[config.mk]
export PLATFORM = asap7
export DESIGN_NAME = memory_requester_flat
export DESIGN_NICKNAME = d
export VERILOG_FILES = /design/src/rtl/memory_requester_pkg.sv /design/src/rtl/memory_requester_if.sv /design/src/rtl/memory_requester_wait_counter.sv /design/src/rtl/memory_requester.sv /design/src/flat_wrapper.sv
export SDC_FILE = /design/constraint.sdc
export NUM_CORES = 1
export LEC_CHECK = 0
export ABC_AREA = 0
export ABC_CLOCK_PERIOD_IN_PS = 580
export BUFFER_PORTS_ARGS = -buffer_cell BUFx4_ASAP7_75t_R
export CAP_MARGIN = 20
export CORE_MARGIN = 1
export CORE_UTILIZATION = 41
export CORNER = TC
export CTS_BUF_LIST = BUFx16f_ASAP7_75t_R
export CTS_CLUSTER_SIZE = 25
export DETAILED_ROUTE_END_ITERATION = 10
export GPL_TIMING_DRIVEN = 0
export PLACE_DENSITY = 0.7
export SLEW_MARGIN = 5
export SYNTH_ARGS = -nofsm -noshare
export SYNTH_HDL_FRONTEND = slang
export SYNTH_SLANG_ARGS = --single-unit
[constraint.sdc]
# times in ps, capacitances in fF
create_clock -name clk -period 580 [get_ports clk]
set_clock_uncertainty 15 [all_clocks]
set_input_delay 116 -clock clk [delete_from_list [all_inputs] [get_ports clk]]
set_output_delay 116 -clock clk [all_outputs]
set_load 0.5 [all_outputs]
[src/rtl/memory_requester_pkg.sv]
// Shared types and sizing helpers for the memory requester and its wait counter.
package mem_req_pkg;

    // Transaction phases of the requester.
    typedef enum logic [2:0] {
        IDLE    = 3'd0,
        SETUP   = 3'd1,
        STROBE  = 3'd2,
        WAIT_RD = 3'd3,
        WAIT_WR = 3'd4,
        DONE    = 3'd5
    } state_t;

    // Wait counter width: wide enough to hold the larger of the two wait limits,
    // with one spare bit so the post-limit increment never wraps.
    function automatic int cnt_width(input int timeout, input int write_hold);
        int largest;
        largest = (timeout > write_hold) ? timeout : write_hold;
        return $clog2(largest) + 1;
    endfunction

    localparam int DEFAULT_CNT_W = cnt_width(16, 2);

endpackage

[src/rtl/memory_requester_if.sv]
// Signal bundle between the requester (master) and an unclocked word memory (slave).
interface memory_requester_if #(
    parameter int WORD_SIZE = 32
);
    logic                 mem_start;
    logic                 mem_write_enabled;
    logic [WORD_SIZE-1:0] mem_address;
    logic [WORD_SIZE-1:0] mem_input_data;
    logic                 mem_valid;
    logic [WORD_SIZE-1:0] mem_output_data;
    logic                 mem_err_invalid_address;

    modport master (
        output mem_start, mem_write_enabled, mem_address, mem_input_data,
        input  mem_valid, mem_output_data, mem_err_invalid_address
    );

    modport slave (
        input  mem_start, mem_write_enabled, mem_address, mem_input_data,
        output mem_valid, mem_output_data, mem_err_invalid_address
    );
endinterface

[src/rtl/memory_requester_wait_counter.sv]
// Clear/enable up-counter with a terminal compare against a run-time limit.
module wait_counter #(
    parameter int CNT_W = 5
) (
    input  logic             clk,
    input  logic             reset,
    input  logic             clear,
    input  logic             enable,
    input  logic [CNT_W-1:0] limit,
    output logic             at_limit
);
    logic [CNT_W-1:0] count;

    // Count enabled cycles; clear has priority over enable.
    always_ff @(posedge clk) begin
        if (reset || clear) begin
            count <= '0;
        end else if (enable) begin
            count <= count + 1'b1;
        end
    end

    assign at_limit = (count == limit);
endmodule

[src/rtl/memory_requester.sv]
// Synchronous initiator for the unclocked word memory: one load/store at a time,
// address/data held stable around the mem_start rising edge, done/err reported.
module memory_requester
    import mem_req_pkg::*;
#(
    parameter int WORD_SIZE   = 32,
    parameter int MEMORY_SIZE = 1024,
    parameter int WRITE_HOLD  = 2,
    parameter int TIMEOUT     = 16
) (
    input  logic                 clk,
    input  logic                 reset,
    input  logic                 req,
    input  logic                 req_write,
    input  logic [WORD_SIZE-1:0] req_address,
    input  logic [WORD_SIZE-1:0] req_data,
    output logic                 busy,
    output logic                 done,
    output logic [WORD_SIZE-1:0] rd_data,
    output logic                 err,
    memory_requester_if.master   mem
);
    localparam int               CNT_W    = cnt_width(TIMEOUT, WRITE_HOLD);
    localparam logic [CNT_W-1:0] RD_LIMIT = CNT_W'(TIMEOUT - 1);
    localparam logic [CNT_W-1:0] WR_LIMIT = CNT_W'(WRITE_HOLD - 1);

    state_t           state;
    logic             cnt_clear;
    logic             cnt_en;
    logic [CNT_W-1:0] cnt_limit;
    logic             cnt_at_limit;
    logic             addr_bad;

    // The counter restarts in STROBE; on a read it only advances while data is absent.
    assign cnt_clear = (state == STROBE);
    assign cnt_en    = ((state == WAIT_RD) && !mem.mem_valid) || (state == WAIT_WR);
    assign cnt_limit = (state == WAIT_WR) ? WR_LIMIT : RD_LIMIT;

    // The memory's own decode is authoritative; the local bound guards a mis-sized instance.
    assign addr_bad = mem.mem_err_invalid_address ||
                      (mem.mem_address >= WORD_SIZE'(MEMORY_SIZE));

    wait_counter #(.CNT_W(CNT_W)) u_wait_counter (
        .clk      (clk),
        .reset    (reset),
        .clear    (cnt_clear),
        .enable   (cnt_en),
        .limit    (cnt_limit),
        .at_limit (cnt_at_limit)
    );

    // Transaction FSM; every output is a register updated on the state transition.
    always_ff @(posedge clk) begin
        if (reset) begin
            state                 <= IDLE;
            busy                  <= 1'b0;
            done                  <= 1'b0;
            err                   <= 1'b0;
            rd_data               <= '0;
            mem.mem_start         <= 1'b0;
            mem.mem_write_enabled <= 1'b0;
            mem.mem_address       <= '0;
            mem.mem_input_data    <= '0;
        end else begin
            case (state)
                IDLE: begin
                    if (req) begin
                        mem.mem_write_enabled <= req_write;
                        mem.mem_address       <= req_address;
                        mem.mem_input_data    <= req_data;
                        busy                  <= 1'b1;
                        state                 <= SETUP;
                    end
                end
                SETUP: begin
                    if (addr_bad) begin
                        done  <= 1'b1;
                        err   <= 1'b1;
                        state <= DONE;
                    end else begin
                        mem.mem_start <= 1'b1;
                        state         <= STROBE;
                    end
                end
                STROBE: begin
                    // mem_valid may still be high from the previous read, so it is not looked at here.
                    state <= mem.mem_write_enabled ? WAIT_WR : WAIT_RD;
                end
                WAIT_RD: begin
                    if (mem.mem_valid) begin
                        rd_data       <= mem.mem_output_data;
                        done          <= 1'b1;
                        err           <= 1'b0;
                        mem.mem_start <= 1'b0;
                        state         <= DONE;
                    end else if (cnt_at_limit) begin
                        done          <= 1'b1;
                        err           <= 1'b1;
                        mem.mem_start <= 1'b0;
                        state         <= DONE;
                    end
                end
                WAIT_WR: begin
                    if (cnt_at_limit) begin
                        done          <= 1'b1;
                        err           <= 1'b0;
                        mem.mem_start <= 1'b0;
                        state         <= DONE;
                    end
                end
                DONE: begin
                    done  <= 1'b0;
                    err   <= 1'b0;
                    busy  <= 1'b0;
                    state <= IDLE;
                end
                default: begin
                    state <= IDLE;
                end
            endcase
        end
    end
endmodule

[src/flat_wrapper.sv]
// flat-port wrapper written by rule: the top's interface ports become plain ports
module memory_requester_flat import mem_req_pkg::*;
#(
    parameter int WORD_SIZE   = 32,
    parameter int MEMORY_SIZE = 1024,
    parameter int WRITE_HOLD  = 2,
    parameter int TIMEOUT     = 16
)
  (clk, reset, req, req_write, req_address, req_data, busy, done, rd_data, err, mem_mem_start, mem_mem_write_enabled, mem_mem_address, mem_mem_input_data, mem_mem_valid, mem_mem_output_data, mem_mem_err_invalid_address);
  memory_requester_if #(.WORD_SIZE(WORD_SIZE)) mem_i ();
  input  logic clk;
  input  logic reset;
  input  logic req;
  input  logic req_write;
  input  logic [WORD_SIZE-1:0] req_address;
  input  logic [WORD_SIZE-1:0] req_data;
  output logic busy;
  output logic done;
  output logic [WORD_SIZE-1:0] rd_data;
  output logic err;
  output wire logic [$bits(mem_i.mem_start)-1:0] mem_mem_start;
  output wire logic [$bits(mem_i.mem_write_enabled)-1:0] mem_mem_write_enabled;
  output wire logic [$bits(mem_i.mem_address)-1:0] mem_mem_address;
  output wire logic [$bits(mem_i.mem_input_data)-1:0] mem_mem_input_data;
  input wire logic [$bits(mem_i.mem_valid)-1:0] mem_mem_valid;
  input wire logic [$bits(mem_i.mem_output_data)-1:0] mem_mem_output_data;
  input wire logic [$bits(mem_i.mem_err_invalid_address)-1:0] mem_mem_err_invalid_address;
  assign mem_mem_start = mem_i.mem_start;
  assign mem_mem_write_enabled = mem_i.mem_write_enabled;
  assign mem_mem_address = mem_i.mem_address;
  assign mem_mem_input_data = mem_i.mem_input_data;
  assign mem_i.mem_valid = mem_mem_valid;
  assign mem_i.mem_output_data = mem_mem_output_data;
  assign mem_i.mem_err_invalid_address = mem_mem_err_invalid_address;
  memory_requester #(.WORD_SIZE(WORD_SIZE), .MEMORY_SIZE(MEMORY_SIZE), .WRITE_HOLD(WRITE_HOLD), .TIMEOUT(TIMEOUT)) u_core (.clk(clk), .reset(reset), .req(req), .req_write(req_write), .req_address(req_address), .req_data(req_data), .busy(busy), .done(done), .rd_data(rd_data), .err(err), .mem(mem_i));
endmodule
==> flow_metrics.py <==
metrics = {
    "run_status": {
        "outcome": "finished, final reports clean",
    },
    "die": {
        "io_pins": 203,
        "die_h_um": 14.9,
        "die_area_um2": 222,
        "start_util_pct": 41.9,
        "die_w_um": 14.9,
        "core_um2": 163,
        "row_count": 47,
    },
    "yosys": {
        "yosysSeqAreaShare_pct": 46.5,
        "synth_most_common_cell": "INVx1",
        "yosys_most_used_dff": "DFFHQNx1",
        "synth_seq_cells": 109,
        "synth_top_area_share_pct": 46.5,
        "synth_nets": 629,
        "synth_common_cells": "INVx1, DFFHQNx1, OA211x2, AO21x1, NAND2x1",
        "synth_cell_types": 34,
        "yosysTopAreaCell": "DFFHQNx1",
        "avgSynthCellArea_um2": 0.130,
        "synth_area_leaders": "DFFHQNx1, OA211x2, AO21x1, INVx1, NAND2x1",
        "async_reset_ff_share_pct": 0,
        "yosysWarnings": 1,
        "syn_inst": 527,
        "netlist_area_um2": 68.4,
    },
    "clock_tree": {
        "cts_setup_buffers": 0,
        "hold_buffers": 0,
        "clkSinkCount": 109,
        "h-tree-depth": 3,
        "path_clk_slew_ps": 13,
        "numCtsBuffers": 9,
        "clkLatencyLatePin_ps": 50,
        "cts_resized": 0,
        "cts_root_buf": "BUFx16f",
        "clockBufferDepth": 2,
        "tritoncts": "built",
    },
    "setup_path": {
        "slowest_stage": "DFFHQNx1",
        "critPathKind": "reg -> out",
        "worstSetupStartpointType": "register",
        "reg2reg_from": "u_core.state[1]$_SDFFE_PP0P_",
        "cp.arrival_ps": 160,
        "r2r_cells": 6,
        "cp_cell_sequence": "INVx1 -> BUFx4",
        "crit_fanout": 4,
        "end_kind": "output port",
        "r2r_slack_ps": 312,
        "slowest_delay_ps": 53,
        "r2r_end": "u_core.mem.mem_address[7]$_SDFFE_PP0P_",
        "crit_required_ps": 449,
    },
    "hold_path": {
        "worstHoldEndpoint": "u_core.mem.mem_start$_SDFFE_PP0P_",
        "whs_path_depth": 1,
        "hold_path_startpoint": "u_core.mem.mem_start$_SDFFE_PP0P_",
        "hold_class": "reg -> reg",
    },
    "finish": {
        "area_growth_pct": 40.0,
        "fin_cells": 839,
        "regArea_um2": 31.8,
        "num-fill-cells": 885,
        "drive_gt1_share_pct": 51.3,
        "n_antenna_cell": 0,
        "multi_input_area_um2": 27.7,
        "final_nets": 842,
    },
    "sta": {
        "period_needed_ps": 291,
        "tightest_slew_ps": 57.9,
        "setup_viol": 0,
        "timing.final.crit_share_pct": 50.2,
        "max_freq_mhz": 3430,
        "maxSlewViolCount": 0,
        "rsz0062_at_grt": "no",
        "slew_headroom_pct": 81.9,
        "finalSetupTns_ps": 0,
        "finalHoldViolCount": 0,
    },
    "placed_design": {
        "dp_cells": 823,
        "portBuffers": 202,
        "dpl.hpwl_mm": 1.36,
        "place_congestion": 0.600,
    },
    "global_route": {
        "overflow": 0,
        "grt_pass1_wl_mm": 2.67,
        "grt_pass1_vias": 5397,
        "grt_max_degree": 19,
        "grt_usage_pct": 9.30,
    },
    "power": {
        "switching_share_pct": 24.7,
        "p_leak_nw": 98.3,
        "clockPowerShare_pct": 35.3,
        "combPwrFrac_pct": 23.7,
        "seq_power_share_pct": 40.9,
        "p_per_area_mw_per_mm2": 6630,
        "internal_power_w": 0.000478,
        "ir_drop_mv": 3.09,
        "netSwitchingPower_w": 0.000156,
    },
    "routing": {
        "viasPerCell": 6.60,
        "wl_per_cell_um": 2.05,
        "dr.pass1.iters": 4,
        "drtIter0Drc": 135,
        "drc": 0,
        "routed_wl_mm": 1.72,
        "final_antenna_net_count": 0,
        "dr_total_vias": 5537,
    },
    "job": {
        "maxCapViolCount": 0,
    },
}
[cell usage in the layout (no fill, tap or decap), types with 7 or more instances in the layout]
| master | Yosys | layout |
|---|---|---|
| NAND2x1 | 40 | 40 |
| AO21x1 | 67 | 67 |
| DFFHQNx1 | 109 | 109 |
| OA211x2 | 99 | 99 |
| BUFx4 | 0 | 202 |
| BUFx16f | 0 | 11 |
| INVx1 | 110 | 110 |
| BUFx2 | 30 | 30 |
| OA21x2 | 7 | 7 |
[final cells by class]
type	instances	area share, %
buffer	43	4.05
clock buffer	11	3.69
clock inverter	5	0.457
inverter	112	5.24
multi-input combinational	263	28.9
sequential	109	33.2
tap	94	2.86
timing repair buffer	202	21.5
[metal layers]
layer / share of wire (%) / wire (um) / up-vias / global-route usage, %
M6: 0 / 0 / 0 / 0
M2: 38 / 648 / 2849 / 19.7
M5: 4.6 / 79 / 2 / 3.32
M4: 15 / 261 / 95 / 6.70
M7: 0 / 0 / - / 0
M1: - / - / 2195 / -
M3: 42 / 730 / 396 / 16.4
[through the flow]
step	total power (W)	setup WS [ps]	cell area, um^2	hold WS, ps	utilization, %
after floorplan	0.000356	290	68.4	42.8	-
after global placement	0.000416	255	91.7	45.4	56.2
after detailed placement	0.000417	253	91.7	45.8	56.2
after CTS	0.000637	287	95.7	46.0	58.7
after global routing	0.000651	280	95.7	50.7	58.7
final	0.000635	289	95.7	46.8	58.7
[sequential cells by signal (all words and copies together) (netlist names)]
name / flops
u_core.mem.mem_address: 32
u_core.mem.mem_input_data: 32
u_core.rd_data: 32
u_core.u_wait_counter.count: 5
u_core.state: 3
u_core.busy: 1
u_core.done: 1
u_core.err: 1
u_core.mem.mem_start: 1
u_core.mem.mem_write_enabled: 1
[power by group through the flow]
stage	clock [W]	sequential (W)	combinational, W
after floorplan	0	0.000265	0.0000912
after global placement	0	0.000266	0.000150
after detailed placement	0	0.000266	0.000151
after CTS	0.000226	0.000260	0.000152
after global routing	0.000233	0.000260	0.000158
final	0.000224	0.000260	0.000151
[cell families (layout without fill, tap and decap cells)]
kind of cell | after synthesis | in the layout | share of synthesized area, %
AOI/OAI and AO/OA | 187 | 187 | 29.5
xor gates and xnor gates | 2 | 2 | 0.469
buffers and inverters | 155 | 373 | 13.0
DFF | 109 | 109 | 46.5
and+or+nand+nor | 74 | 74 | 10.6
[worst max-delay path by stage]
stage,startpoint,endpoint,slack (ps),cells after the start
after global routing,u_core.mem.mem_write_enabled$_SDFFE_PP0P_,mem_mem_write_enabled,280,2
after floorplan,mem_mem_valid,u_core.rd_data[4]$_SDFFE_PP0P_,290,6
after CTS,u_core.mem.mem_write_enabled$_SDFFE_PP0P_,mem_mem_write_enabled,287,2
after global placement,mem_mem_valid,u_core.rd_data[19]$_SDFFE_PP0P_,255,7
after detailed placement,mem_mem_valid,u_core.rd_data[19]$_SDFFE_PP0P_,253,7
final,u_core.mem.mem_write_enabled$_SDFFE_PP0P_,mem_mem_write_enabled,289,2
[worst max-delay path: cells and delay by family, from the launching register on]
family	cells	cell delay (ps)
DFF	1	53
buffers and inverters	2	57
(Power assumes the default switching activity.)
